`config.mk`:
```
export PLATFORM = asap7
export DESIGN_NAME = fifo_loop_ctrl
export DESIGN_NICKNAME = d
export VERILOG_FILES = /design/src/rtl/fifo_loop_pkg.sv /design/src/rtl/fifo_loop_chk.sv /design/src/rtl/fifo_loop_ctrl.sv
export SDC_FILE = /design/constraint.sdc
export NUM_CORES = 1
export LEC_CHECK = 0
export ABC_CLOCK_PERIOD_IN_PS = 840
export BUFFER_PORTS_ARGS = -buffer_cell BUFx3_ASAP7_75t_R
export CORE_ASPECT_RATIO = 0.6
export CORE_UTILIZATION = 61
export CORNER = WC
export DETAILED_ROUTE_END_ITERATION = 16
export PLACE_DENSITY = 0.87
export SKIP_CTS_REPAIR_TIMING = 1
export SLEW_MARGIN = 20
export SYNTH_ARGS = -nofsm -noshare
export SYNTH_HDL_FRONTEND = slang
export SYNTH_SLANG_ARGS = --single-unit
```
`constraint.sdc`:
```
# times in ps, capacitances in fF
create_clock -name sys_clk -period 840 [get_ports sys_clk]
set_input_delay 168 -clock sys_clk [delete_from_list [all_inputs] [get_ports sys_clk]]
set_output_delay 168 -clock sys_clk [all_outputs]
set_load 10 [all_outputs]
```
`src/rtl/fifo_loop_pkg.sv`:
```
// Shared state encoding, widths and helpers for the FIFO fill/drain loop sequencer.
package fifo_loop_pkg;

  localparam int unsigned DATA_W = 8;
  localparam int unsigned CNT_W  = 16;
  localparam int unsigned ERR_W  = 8;

  typedef enum logic [2:0] {
    IDLE   = 3'd0,
    WRITE  = 3'd1,
    SETTLE = 3'd2,
    READ   = 3'd3,
    DONE   = 3'd4
  } state_e;

  function automatic logic [CNT_W-1:0] sat_inc_cnt(input logic [CNT_W-1:0] v);
    return (v == '1) ? v : v + CNT_W'(1);
  endfunction

endpackage

```
`src/rtl/fifo_loop_chk.sv`:
```
// Read-data checker: read-latency delay pipe, expected-pattern counter and saturating error count.
// Only built when FIFO_LOOP_CHK_EN is defined; the controller then instantiates it.
`ifdef FIFO_LOOP_CHK_EN
module fifo_loop_chk
  import fifo_loop_pkg::*;
#(
  parameter int unsigned RD_LATENCY = 1
) (
  input  logic              clk,
  input  logic              rst,
  input  logic              seed_ld_i,
  input  logic [DATA_W-1:0] seed_i,
  input  logic              rd_acc_i,
  input  logic              flush_i,
  input  logic [DATA_W-1:0] rd_data_i,
  output logic              pend_c,
  output logic [ERR_W-1:0]  err_cnt_o
);

  localparam int unsigned PIPE_W = RD_LATENCY * DATA_W;

  logic [RD_LATENCY-1:0]             vld_q, vld_d;
  logic [RD_LATENCY-1:0][DATA_W-1:0] exp_pipe_q, exp_pipe_d;
  logic [DATA_W-1:0]                 exp_q, exp_d;
  logic [ERR_W-1:0]                  err_q, err_d;
  logic                              strobe_c;

  assign strobe_c  = vld_q[RD_LATENCY-1] & ~flush_i;
  assign pend_c    = |vld_q;
  assign err_cnt_o = err_q;

  // Expected byte travels down the pipe beside its strobe, so it advances per accepted read.
  always_comb begin
    vld_d      = RD_LATENCY'({vld_q, rd_acc_i});
    exp_pipe_d = PIPE_W'({exp_pipe_q, exp_q});
    exp_d      = exp_q;
    err_d      = err_q;
    if (rd_acc_i) exp_d = exp_q + DATA_W'(1);
    if (seed_ld_i) exp_d = seed_i;
    if (flush_i) vld_d = '0;
    if (strobe_c && (rd_data_i != exp_pipe_q[RD_LATENCY-1]) && (err_q != '1)) begin
      err_d = err_q + ERR_W'(1);
    end
  end

  always_ff @(posedge clk or posedge rst) begin
    if (rst) begin
      vld_q      <= '0;
      exp_pipe_q <= '0;
      exp_q      <= '0;
      err_q      <= '0;
    end else begin
      vld_q      <= vld_d;
      exp_pipe_q <= exp_pipe_d;
      exp_q      <= exp_d;
      err_q      <= err_d;
    end
  end

endmodule
`endif

```
`src/rtl/fifo_loop_ctrl.sv`:
```
// Fill/drain loop sequencer driving both ports of an 8-bit FIFO with an incrementing byte pattern.
// Define FIFO_LOOP_CHK_EN to build in read-data checking (err_cnt); otherwise err_cnt is 0.
module fifo_loop_ctrl
  import fifo_loop_pkg::*;
#(
  parameter int unsigned BURST_LEN  = 256,
  parameter int unsigned SETTLE_CYC = 8,
  parameter int unsigned RD_LATENCY = 1,
  parameter int unsigned LOOP_MAX   = 0
) (
  input  logic              sys_clk,
  input  logic              sys_rst,
  input  logic              start,
  input  logic              rst_busy,
  input  logic              full,
  input  logic              empty,
  output logic              fifo_wr_en,
  output logic [DATA_W-1:0] fifo_wr_data,
  output logic              fifo_rd_en,
  input  logic [DATA_W-1:0] fifo_rd_data,
  output logic              busy,
  output logic              done,
  output logic [CNT_W-1:0]  loop_cnt,
  output logic [ERR_W-1:0]  err_cnt
);

  localparam int unsigned WC_W = $clog2(BURST_LEN + 1);
  localparam int unsigned ST_W = $clog2(SETTLE_CYC + 1);

  state_e            state_q, state_d;
  logic [WC_W-1:0]   wr_cnt_q, wr_cnt_d, wr_cnt_nx;
  logic [DATA_W-1:0] wr_data_q, wr_data_d;
  logic [ST_W-1:0]   st_cnt_q, st_cnt_d;
  logic [CNT_W-1:0]  loop_q, loop_d;
  logic              wr_en_q, wr_en_d;
  logic              rd_en_q, rd_en_d;
  logic              busy_q, busy_d;
  logic              done_q, done_d;
  logic              halt_q, halt_d;
  logic              wr_acc_c, rd_acc_c, pend_c, seed_ld_c, flush_c, go_wr;

  assign wr_acc_c  = wr_en_q & ~full;
  assign rd_acc_c  = rd_en_q & ~empty;
  assign wr_cnt_nx = wr_cnt_q + WC_W'(wr_acc_c);

  // halt_q blocks an immediate restart from IDLE after LOOP_MAX loops until start drops.
  always_comb begin
    state_d   = state_q;
    wr_cnt_d  = wr_cnt_q;
    wr_data_d = wr_data_q;
    st_cnt_d  = st_cnt_q;
    loop_d    = loop_q;
    wr_en_d   = 1'b0;
    rd_en_d   = 1'b0;
    done_d    = 1'b0;
    halt_d    = halt_q & start;
    seed_ld_c = 1'b0;
    flush_c   = 1'b0;
    go_wr     = 1'b0;

    if ((state_q != IDLE) && rst_busy) begin
      state_d = IDLE;
      flush_c = 1'b1;
    end else begin
      unique case (state_q)
        IDLE: go_wr = start & ~rst_busy & ~halt_q;
        WRITE: begin
          if (wr_acc_c) begin
            wr_cnt_d  = wr_cnt_nx;
            wr_data_d = wr_data_q + DATA_W'(1);
          end
          if ((wr_cnt_nx == WC_W'(BURST_LEN)) || full) begin
            state_d  = SETTLE;
            st_cnt_d = '0;
          end else begin
            wr_en_d = 1'b1;
          end
        end
        SETTLE: begin
          if (st_cnt_q == ST_W'(SETTLE_CYC - 1)) begin
            state_d = READ;
            rd_en_d = ~empty;
          end else begin
            st_cnt_d = st_cnt_q + ST_W'(1);
          end
        end
        READ: begin
          rd_en_d = ~empty;
          if (empty && !pend_c) begin
            state_d = DONE;
            rd_en_d = 1'b0;
            done_d  = 1'b1;
            loop_d  = sat_inc_cnt(loop_q);
          end
        end
        DONE: begin
          if (start && ((LOOP_MAX == 0) || (loop_q < CNT_W'(LOOP_MAX)))) begin
            go_wr = 1'b1;
          end else begin
            state_d = IDLE;
            halt_d  = start;
          end
        end
        default: state_d = IDLE;
      endcase
    end

    if (go_wr) begin
      state_d   = WRITE;
      wr_cnt_d  = '0;
      wr_en_d   = ~full;
      seed_ld_c = 1'b1;
    end

    busy_d = (state_d != IDLE) && (state_d != DONE);
  end

  always_ff @(posedge sys_clk or posedge sys_rst) begin
    if (sys_rst) begin
      state_q   <= IDLE;
      wr_cnt_q  <= '0;
      wr_data_q <= '0;
      st_cnt_q  <= '0;
      loop_q    <= '0;
      wr_en_q   <= 1'b0;
      rd_en_q   <= 1'b0;
      busy_q    <= 1'b0;
      done_q    <= 1'b0;
      halt_q    <= 1'b0;
    end else begin
      state_q   <= state_d;
      wr_cnt_q  <= wr_cnt_d;
      wr_data_q <= wr_data_d;
      st_cnt_q  <= st_cnt_d;
      loop_q    <= loop_d;
      wr_en_q   <= wr_en_d;
      rd_en_q   <= rd_en_d;
      busy_q    <= busy_d;
      done_q    <= done_d;
      halt_q    <= halt_d;
    end
  end

  assign fifo_wr_en   = wr_en_q;
  assign fifo_wr_data = wr_data_q;
  assign fifo_rd_en   = rd_en_q;
  assign busy         = busy_q;
  assign done         = done_q;
  assign loop_cnt     = loop_q;

`ifdef FIFO_LOOP_CHK_EN
  fifo_loop_chk #(
    .RD_LATENCY(RD_LATENCY)
  ) u_chk (
    .clk       (sys_clk),
    .rst       (sys_rst),
    .seed_ld_i (seed_ld_c),
    .seed_i    (wr_data_q),
    .rd_acc_i  (rd_acc_c),
    .flush_i   (flush_c),
    .rd_data_i (fifo_rd_data),
    .pend_c    (pend_c),
    .err_cnt_o (err_cnt)
  );
`else
  // READ must still wait out in-flight reads even without data checking.
  logic [RD_LATENCY-1:0] vld_q;
  logic                  unused_nochk;

  always_ff @(posedge sys_clk or posedge sys_rst) begin
    if (sys_rst) begin
      vld_q <= '0;
    end else begin
      vld_q <= flush_c ? '0 : RD_LATENCY'({vld_q, rd_acc_c});
    end
  end

  assign pend_c       = |vld_q;
  assign err_cnt      = '0;
  assign unused_nochk = ^{fifo_rd_data, seed_ld_c};
`endif

endmodule

```
# Word-level counts from Yosys, hierarchy flattened
# Cells that the tools add are included.
# Widths: inputs -> output; s select.
dict set report totals {
  elab_cells 85
  out_inout_bits 36
  register_bits 46
}
dict set report op_classes {
  add_sub_neg 4
  n_eq_ne 11
  n_reduce_logical 15
  n_bitwise 11
  mux 33
}
# operator count
set ops {}
lappend ops {{$mux 9} 4}
lappend ops {{$mux 3} 6}
lappend ops {{$mux 1} 17}
lappend ops {{$add 16x1->16 const B} 1}
lappend ops {{$eq 16x16->1 const B} 1}
lappend ops {{$pmux 3 s5} 1}
lappend ops {{$add 9x1->9} 1}
lappend ops {{$eq 9x9->1 const B} 1}
lappend ops {{$add 8x1->8 const B} 1}
lappend ops {{$mux 4} 2}
lappend ops {{$pmux 4 s2} 1}
lappend ops {{$reduce_and 4->1} 2}
lappend ops {{$eq 3x2->1 const B} 2}
lappend ops {{$ne 2x2->1 const B} 3}
lappend ops {{$not 1->1} 6}
lappend ops {{$reduce_and 3->1} 2}
lappend ops {{$reduce_bool 2->1} 3}
lappend ops {{$reduce_bool 3->1} 2}
lappend ops {{$and 1x1->1} 5}
lappend ops {{$add 4x1->4 const B} 1}
lappend ops {{$eq 4x3->1 const B} 1}
lappend ops {{$pmux 1 s2} 2}
lappend ops {{$eq 3x1->1 const B} 1}
lappend ops {{$eq 3x3->1 const B} 1}
lappend ops {{other kinds (5)} 7}

# Depth between registers and ports, before layout
# Gate-level depths: netlist of run 1.
dict set report logic_depth {
  word_depth 11
  mapped_depth 6
  ltp_nobuf 5
}

# Worst setup path after synthesis of run 1
# Ideal clock, no wire load.
dict set report synth_timing {
  path_type {input to register}
  start {input port full}
  end {register wr_data_q[7], in the netlist fifo_wr_data[7]}
  path_stages 6
  path_buffers 1
  arrival_time_ps 498.6
  t_required_ps 798.1
  slack_ps 299.4
  cell_sequence {OR2x2 OR5x1 BUFx6f OR4x2 OR5x1 XNOR2x1}
}
dict set report synth_between {
  elab_chain_len 3
}
# item line_no
set synth_rtl {}
lappend synth_rtl {{from (decl)} fifo_loop_ctrl.sv:15} ;# input logic full,
lappend synth_rtl {{$not 1->1} fifo_loop_ctrl.sv:42} ;# assign wr_acc_c = wr_en_q & ~full;
lappend synth_rtl {{$and 1x1->1} fifo_loop_ctrl.sv:42}
lappend synth_rtl {{$reduce_and 3->1 (no source line)} n/a}
lappend synth_rtl {{to (signal assigned)} fifo_loop_ctrl.sv:133} ;# wr_data_q <= wr_data_d;
lappend synth_rtl {{to (decl)} fifo_loop_ctrl.sv:32} ;# logic [DATA_W-1:0] wr_data_q, wr_data_d;
# No other way between the ends.
# A chain may end at the register's enable or synchronous reset.

# Worst setup path in the final report of run 1
dict set report layout_timing {
  start {register wr_en_q, in the netlist fifo_wr_en}
  end {register wr_data_q[7], in the netlist fifo_wr_data[7]}
}
dict set report layout_between {
  elab_chain_len 2
}
# item line_no
set layout_rtl {}
lappend layout_rtl {{from (decl)} fifo_loop_ctrl.sv:35} ;# logic wr_en_q, wr_en_d;
lappend layout_rtl {{from (signal assigned)} fifo_loop_ctrl.sv:136} ;# wr_en_q <= wr_en_d;
lappend layout_rtl {{$and 1x1->1} fifo_loop_ctrl.sv:42}
lappend layout_rtl {{$reduce_and 3->1 (no source line)} n/a}
# No other way between the ends.

==> flow_summary.yaml, run 1 <==
worst_setup_path:
  cp_max_fo: 7
  cp_data_required_time_ps: 895
  crit_end: "fifo_wr_data[7]$_DFFE_PP0P_"
  crit_buf_inv: 0
  slowest_stage: "DFFASRHQNx1"
  cp_top_family: "simple AND/OR/NAND/NOR gates"
  end_kind: "flop"
  cp_common_cell: "OR5x1"
  crit_chain: "OR2x2, OR5x1, OR4x2, OR5x1, XNOR2x1"
  critPathLaunch: "fifo_wr_en$_DFF_PP0_"
  worstSetupPathType: "reg2reg"
  reg2reg_setup_slack_ps: 323
  r2r_cells: 5
  r2r-end: "fifo_wr_data[7]$_DFFE_PP0P_"
  cp-start-kind: "flop"
  crit_arrival_ps: 572
  crit_cells: 5
  max_stage_delay_ps: 122
  r2r-start: "fifo_wr_en$_DFF_PP0_"
placement:
  gp_congestion: 0.515
  place_area_um2: 40.9
  portBuffers: 33
  hpwl_um: 444
cts:
  cts_sinks: 45
  cts_max_level: 2
  clk_pin_slew_ps: 64
  numCtsBuffers: 5
  cts_tree: "built"
  cts_buffer_depth: 2
  cts-root-buf: "BUFx2"
  clk_latency_ps: 83
logic_synthesis:
  ys_seq_elements: 45
  ys_async_sr_fraction: 1.00
  seq_area_frac_synth: 0.478
  synth_area_um2: 35.7
  postSynthCellCount: 249
  post_synth.cell_area_avg_um2: 0.143
  yosys-top-cells-area: "DFFASRHQNx1 (48%), XNOR2x2 (7.2%), INVx1 (5.4%)"
  ys.flop_type: "DFFASRHQNx1"
  synthTopCellsByCount: "DFFASRHQNx1 (45), INVx1 (44), AO21x1 (16), XNOR2x2 (16), BUFx2 (15)"
  ys.warnings.count: 1
  yosys.area.top_type: "DFFASRHQNx1"
  synth_top_area_frac: 0.478
  synth_cell_types: 32
  synth.most_common_cell: "DFFASRHQNx1"
grt:
  grt_use_total: 0.0790
  grt_pass1_vias: 2208
  grt_max_degree: 31
  grt_pass1_wl_um: 955
  gr-total-overflow: 0
drt:
  num_vias: 2432
  ant_nets: 0
  drt_iter0_markers: 50
  vias_per_cell: 6.61
  dr.pass1.iters: 3
  drc: 0
  wl_m2_um: 221
  dr_wl_m4_um: 71
  wl_m3_um: 269
  routedWlPerCell_um: 1.58
  wl_um: 580
  maxUsedRoutingLayer: "M5"
timing:
  timing.final.hold_violations: 0
  fmax_mhz: 1930
  slew_headroom: 0.380
  setup_viol: 0
  period_minus_slack_ps: 517
  tightest_slew_ps: 198
  fin_crit_sh: 0.616
  drv_slew: 0
  finalSetupTns_ps: 0
  clock_skew_ps: 8.89
  rsz0062_at_grt: "no"
final_layout:
  final_cell_area_um2: 41.5
  final_nets: 339
  area_growth_pct: 16.2
  drive_above_1_share: 0.304
  n_antenna_cell: 0
  utilization: 0.745
floorplan:
  rows: 21
  chipWidth_um: 11.9
  die_h_um: 7.93
  pin_count: 50
  start_util: 0.641
  core_um2: 55.7
  dieArea_um2: 94.2
pwr:
  peakVddDrop_mv: 2.16
  power_density_nw_per_um2: 3550
  leakagePower_nw: 431
status:
  status: "completed"
flow_run:
  timing.max_cap.violations: 0
hold_path:
  min_path_type: "in2async"
## power breakdown
part,switching (mW),internal (mW)
logic,0.0365,0.0264
clock network,0.0159,0.00673
registers,0.0118,0.0495
## state kept, by name (all words and copies together), names as in the netlist
name,cells
fifo_rd_en,1
done,1
loop_cnt,16
fifo_wr_en,1
fifo_wr_data,8
state_q,2
halt_q,1
pend_c,1
wr_cnt_q,9
st_cnt_q,4
busy,1
## logic make-up (layout without fill, tap and decap cells)
logic type / after synthesis / count (layout) / synth area share
AND/OR/NAND/NOR: 75 / 75 / 0.201
other: 2 / 53 / 0.00245
buffers and inverters: 61 / 87 / 0.0902
XOR/XNOR: 18 / 18 / 0.0816
AO/OA/AOI/OAI: 48 / 48 / 0.147
flip-flops: 45 / 45 / 0.478
## routing by layer
| layer | vias up | GRT usage |
|---|---|---|
| M1 | 913 | - |
| M2 | 1336 | 0.186 |
| M3 | 160 | 0.148 |
| M4 | 23 | 0.0347 |
| M5 | 0 | 0.0214 |
| M6 | 0 | 0 |
| M7 | - | 0 |
## cell usage in the layout (no fill, tap or decap), drive strengths merged, types with 3 or more instances in the layout
cell type	instances
XNOR2	18
OAI21	11
TIELO	8
AO21	16
OR5	6
AND3	7
BUF	40
OR3	11
NOR2	8
AO22	3
OR4	12
OR2	10
AND4	5
DFFASRHQN	45
OA211	3
NAND2	5
OA21	11
INV	47
TIEHI	45
AND2	9
## through the flow
stage / hold WS [ps] / std cells / power [mW] / setup slack, ps
2_1_floorplan: 82.1 / 300 / 0.116 / 299
3_3_place_gp: 86.9 / 360 / 0.125 / 252
3_5_place_dp: 90.7 / 360 / 0.126 / 247
4_1_cts: 88.2 / 368 / 0.148 / 324
5_1_grt: 86.9 / 368 / 0.152 / 310
6_report: 88.6 / 368 / 0.147 / 323
## worst min path at each step
| stage | end | slack [ps] | cells past startpoint |
|---|---|---|---|
| final | fifo_wr_data[4]$_DFFE_PP0P_ | 89 | 2 |
| after global routing | loop_cnt[0]$_DFFE_PP0P_ | 87 | 2 |
| after CTS | loop_cnt[15]$_DFFE_PP0P_ | 88 | 1 |
| after detailed placement | loop_cnt[15]$_DFFE_PP0P_ | 91 | 1 |
| after global placement | loop_cnt[15]$_DFFE_PP0P_ | 87 | 1 |
| after floorplan | loop_cnt[15]$_DFFE_PP0P_ | 82 | 1 |
## worst reg2reg max path, stage delays in order (launching register included)
cell	delay (ps)
DFFASRHQNx1	122
OR2x2	50
OR5x1	115
OR4x2	96
OR5x1	86
XNOR2x1	22
## layout make-up
cell class	instances	area, um2
clock buffer	6	0.437
sequential	45	17.1
inverter	45	2.00
tie	53	2.32
multi-input combinational	141	15.4
fill	269	14.2
timing repair buffer	34	2.96
clock inverter	2	0.175
tap	42	1.22
Power figures use the tool's default switching activity.
==> run 2, diff against run 1 <==
Settings changed: ABC_CLOCK_PERIOD_IN_PS 840 to 429, CORE_UTILIZATION 61 to 51, PLACE_DENSITY 0.87 to 0.78.
Clock period 840 ps to 429 ps, I/O delays scaled along.
==> flow_summary.yaml, run 2 (synthesis gave the netlist of run 1 again) <==
drt:
  routedWlPerCell_um: 1.54
  vias_per_cell: 6.23
  ant_nets: 0
  dr_wl_m4_um: 64
  wl_m2_um: 254
  num_vias: 2530
  drt_iter0_markers: 51
  wl_um: 627
  dr.pass1.iters: 2
  drc: 0
  maxUsedRoutingLayer: "M5"
  wl_m3_um: 281
final_layout:
  seq_area_um2: 17.1
  largest_reg_flops: 16
  final_cell_mix: "DFFASRHQNx1 (45), TIEHIx1 (45), INVx1 (43)"
  utilization: 0.667
  final_nets: 374
  fillerInstances: 352
  area_growth_pct: 24.5
  multi_input_area_um2: 15.4
  final_cell_count_no_fill: 406
  drive_above_1_share: 0.372
  n_antenna_cell: 0
placement:
  portBuffers: 33
  dpl_worst_slack_ps: -20.0
  place_inst: 396
  gp_congestion: 0.495
  hpwl_um: 485
timing:
  fin_ws_ps: -5.40
  fmax_mhz: 2300
  clock_skew_ps: 5.39
  tightest_slew_ps: 209
  fin_crit_sh: 1.01
  timing.final.hold_violations: 0
  slew_headroom: 0.346
  period_minus_slack_ps: 434
  rsz0062_at_grt: "yes"
  hold_slack_ps: 28.6
  drv_slew: 0
  setup_viol: 2
status:
  status: "finished with violations"
  violations: "negative setup slack"
pwr:
  power_density_nw_per_um2: 6920
  leakagePower_nw: 498
  peakVddDrop_mv: 4.79
cts:
  cts_max_level: 2
  clk_latency_ps: 82
  cts-root-buf: "BUFx4"
  cts_sinks: 45
  cts_buffer_depth: 2
  clk_pin_slew_ps: 38
  cts_tree: "built"
  numCtsBuffers: 5
worst_setup_path:
  worstSetupPathType: "reg2reg"
  max_stage_delay_ps: 97
  cp_max_fo: 4
  crit_buf_inv: 0
  cp_top_family: "simple AND/OR/NAND/NOR gates"
  cp_common_cell: "OR5x1"
  end_kind: "flop"
  cp_data_required_time_ps: 483
  slowest_stage: "DFFASRHQNx1"
  crit_chain: "OR2x2, OR5x1, OR4x2, OR5x1, XNOR2x1"
  cp-start-kind: "flop"
  crit_arrival_ps: 488
floorplan:
  chipWidth_um: 12.8
  die_h_um: 8.48
  start_util: 0.535
  pin_count: 50
  dieArea_um2: 109
  core_um2: 66.7
  rows: 23
grt:
  grt_pass1_wl_mm: 1.04
  grt_max_degree: 46
  gr-total-overflow: 0
  grt_use_total: 0.0745
  grt_pass1_vias: 2333
hold_path:
  min_path_type: "in2reg"
flow_run:
  timing.max_cap.violations: 0
[run 2: cell count changes in the layout (fill, tap and decap cells not counted), sizes merged]
cell,delta
BUF,+35
INV,-1
[run 2: layout make-up]
class,count,share of cell area
Clock buffer,6,0.0161
Clock inverter,1,0.00164
Inverter,45,0.0452
Multi-Input combinational cell,141,0.345
Sequential cell,45,0.383
Tap cell,46,0.0302
Tie cell,53,0.0521
Timing Repair Buffer,69,0.126
[run 2: metal layers]
layer / global-route usage / vias to the layer above
M4: 0.0289 / 32
M3: 0.133 / 148
M5: 0.0287 / 0
M6: 0 / 0
M2: 0.177 / 1368
M1: - / 982
M7: 0 / -
[run 2: final timing paths]
check	start	endpoint	slack, ps	cells past startpoint
worst max-delay path	fifo_wr_en$_DFF_PP0_	fifo_wr_data[7]$_DFFE_PP0P_	-5	5
worst min-delay path	start	halt_q$_DFF_PP0_	29	2
worst max register to register	fifo_wr_en$_DFF_PP0_	fifo_wr_data[7]$_DFFE_PP0P_	-5	5
worst min register to register	loop_cnt[15]$_DFFE_PP0P_	loop_cnt[15]$_DFFE_PP0P_	87	1
max in group asynchronous	sys_rst	st_cnt_q[1]$_DFFE_PP0P_	311	3
min in group asynchronous	sys_rst	fifo_wr_data[2]$_DFFE_PP0P_	64	3
[run 2: through the flow]
| step | total power [mW] | instance area, um2 | setup TNS (ps) |
|---|---|---|---|
| global placement | 0.253 | 43.5 | -43.0 |
| floorplan | 0.226 | 38.0 | -486 |
| finish | 0.308 | 44.5 | -6.88 |
| CTS | 0.308 | 44.3 | -8.72 |
| global route | 0.319 | 44.5 | -25.9 |
| detailed placement | 0.254 | 43.5 | -49.5 |
[run 2: power by group]
group | internal, mW | switching, mW | total (mW)
sequential | 0.0972 | 0.0184 | 0.116
clock | 0.0250 | 0.0305 | 0.0555
combinational | 0.0580 | 0.0785 | 0.137
total | 0.180 | 0.127 | 0.308
==> run 3, diff against run 2 <==
Settings changed: SKIP_CTS_REPAIR_TIMING 1 to unset.
==> flow_summary.yaml, run 3 (synthesis gave the netlist of run 1 again) <==
status:
  status: "finished with violations"
  violations: "negative setup slack"
worst_setup_path:
  cp_common_cell: "OR5x1"
  crit_end: "fifo_wr_data[7]$_DFFE_PP0P_"
  r2r-end: "fifo_wr_data[7]$_DFFE_PP0P_"
  cp_top_family: "simple AND/OR/NAND/NOR gates"
  reg2reg_setup_slack_ps: -3
  crit_cells: 5
  r2r_cells: 5
  max_stage_delay_ps: 97
  cp_max_fo: 4
  cp_data_required_time_ps: 483
  worstSetupPathType: "reg2reg"
  crit_chain: "OR2x2, OR5x1, OR4x2, OR5x1, XNOR2x1"
  crit_arrival_ps: 486
  crit_buf_inv: 0
  slowest_stage: "DFFASRHQNx1"
  r2r-start: "fifo_wr_en$_DFF_PP0_"
  critPathLaunch: "fifo_wr_en$_DFF_PP0_"
  end_kind: "flop"
  cp-start-kind: "flop"
drt:
  num_vias: 2532
  wl_m3_um: 281
  dr_wl_m4_um: 64
  wl_um: 627
  vias_per_cell: 6.24
  drc: 0
  dr.pass1.iters: 2
  wl_m2_um: 254
  routedWlPerCell_um: 1.54
  ant_nets: 0
  drt_iter0_markers: 51
final_layout:
  final_cell_mix: "DFFASRHQNx1 (45), TIEHIx1 (45), INVx1 (43)"
  area_growth_pct: 24.5
  n_antenna_cell: 0
  final_nets: 374
  drive_above_1_share: 0.372
  final_cell_area_um2: 44.5
  final_cell_count_no_fill: 406
  utilization: 0.667
  largest_reg_flops: 16
grt:
  grt_pass1_vias: 2334
  grt_pass1_wl_mm: 1.04
  grt_max_degree: 46
  gr-total-overflow: 0
  grt_use_total: 0.0745
placement:
  gp_congestion: 0.495
  portBuffers: 33
  dpl_worst_slack_ps: -20.0
  place_area_um2: 43.5
  place_inst: 396
  hpwl_um: 485
timing:
  setup_viol: 1
  clock_skew_ps: 5.41
  rsz0062_at_grt: "yes"
  fmax_mhz: 2320
  fin_ws_ps: -2.89
  fin_crit_sh: 1.01
  tightest_slew_ps: 209
  drv_slew: 0
  hold_slack_ps: 28.6
  slew_headroom: 0.346
  timing.final.hold_violations: 0
  finalSetupTns_ps: -2.89
  period_minus_slack_ps: 432
cts:
  cts_tree: "built"
  numCtsBuffers: 5
  cts_buffer_depth: 2
  cts_sinks: 45
  clk_latency_ps: 82
  cts-root-buf: "BUFx4"
  cts_max_level: 2
  clk_pin_slew_ps: 38
pwr:
  total_power_mw: 0.308
  power_density_nw_per_um2: 6920
  leakagePower_nw: 498
  peakVddDrop_mv: 4.79
floorplan:
  pin_count: 50
  start_util: 0.535
  chipWidth_um: 12.8
  rows: 23
  core_um2: 66.7
  dieArea_um2: 109
  die_h_um: 8.48
hold_path:
  min_path_type: "in2reg"
flow_run:
  timing.max_cap.violations: 0
-- run 3: worst min-delay path by stage --
stage	startpoint	end	cells after the start
2_1_floorplan	loop_cnt[15]$_DFFE_PP0P_	loop_cnt[15]$_DFFE_PP0P_	1
3_3_place_gp	loop_cnt[15]$_DFFE_PP0P_	loop_cnt[15]$_DFFE_PP0P_	1
3_5_place_dp	loop_cnt[15]$_DFFE_PP0P_	loop_cnt[15]$_DFFE_PP0P_	1
4_1_cts	start	halt_q$_DFF_PP0_	2
5_1_grt	start	halt_q$_DFF_PP0_	2
6_report	start	halt_q$_DFF_PP0_	2
-- run 3: cell type report --
type / instances / area, um2
clock inverters: 1 / 0.0729
clock buffers: 6 / 0.714
multi-input cells: 141 / 15.4
inverters: 45 / 2.01
well taps: 46 / 1.34
flip-flops and latches: 45 / 17.1
repair buffers: 69 / 5.60
tie cells: 53 / 2.32
fillers: 352 / 22.2
-- run 3: routing by layer --
layer  part of all wire  track usage
M2                 0.41        0.177
M3                 0.45        0.133
M4                 0.10       0.0289
M5                0.043       0.0287
M6                    0            0
M7                    0            0
-- run 3: power breakdown --
group | internal (mW) | switching [mW]
logic | 0.0580 | 0.0785
registers | 0.0972 | 0.0184
clock network | 0.0250 | 0.0305
total | 0.180 | 0.127
-- run 3: what timing repair did --
action / 4_1_cts / 5_1_grt
pin swaps: 3 / 3
hold buffers: 0 / 0
hold endpoints to repair: 0 / 0
setup endpoints to repair: 2 / 5
setup buffers: 0 / 3
resized for setup: 0 / 1
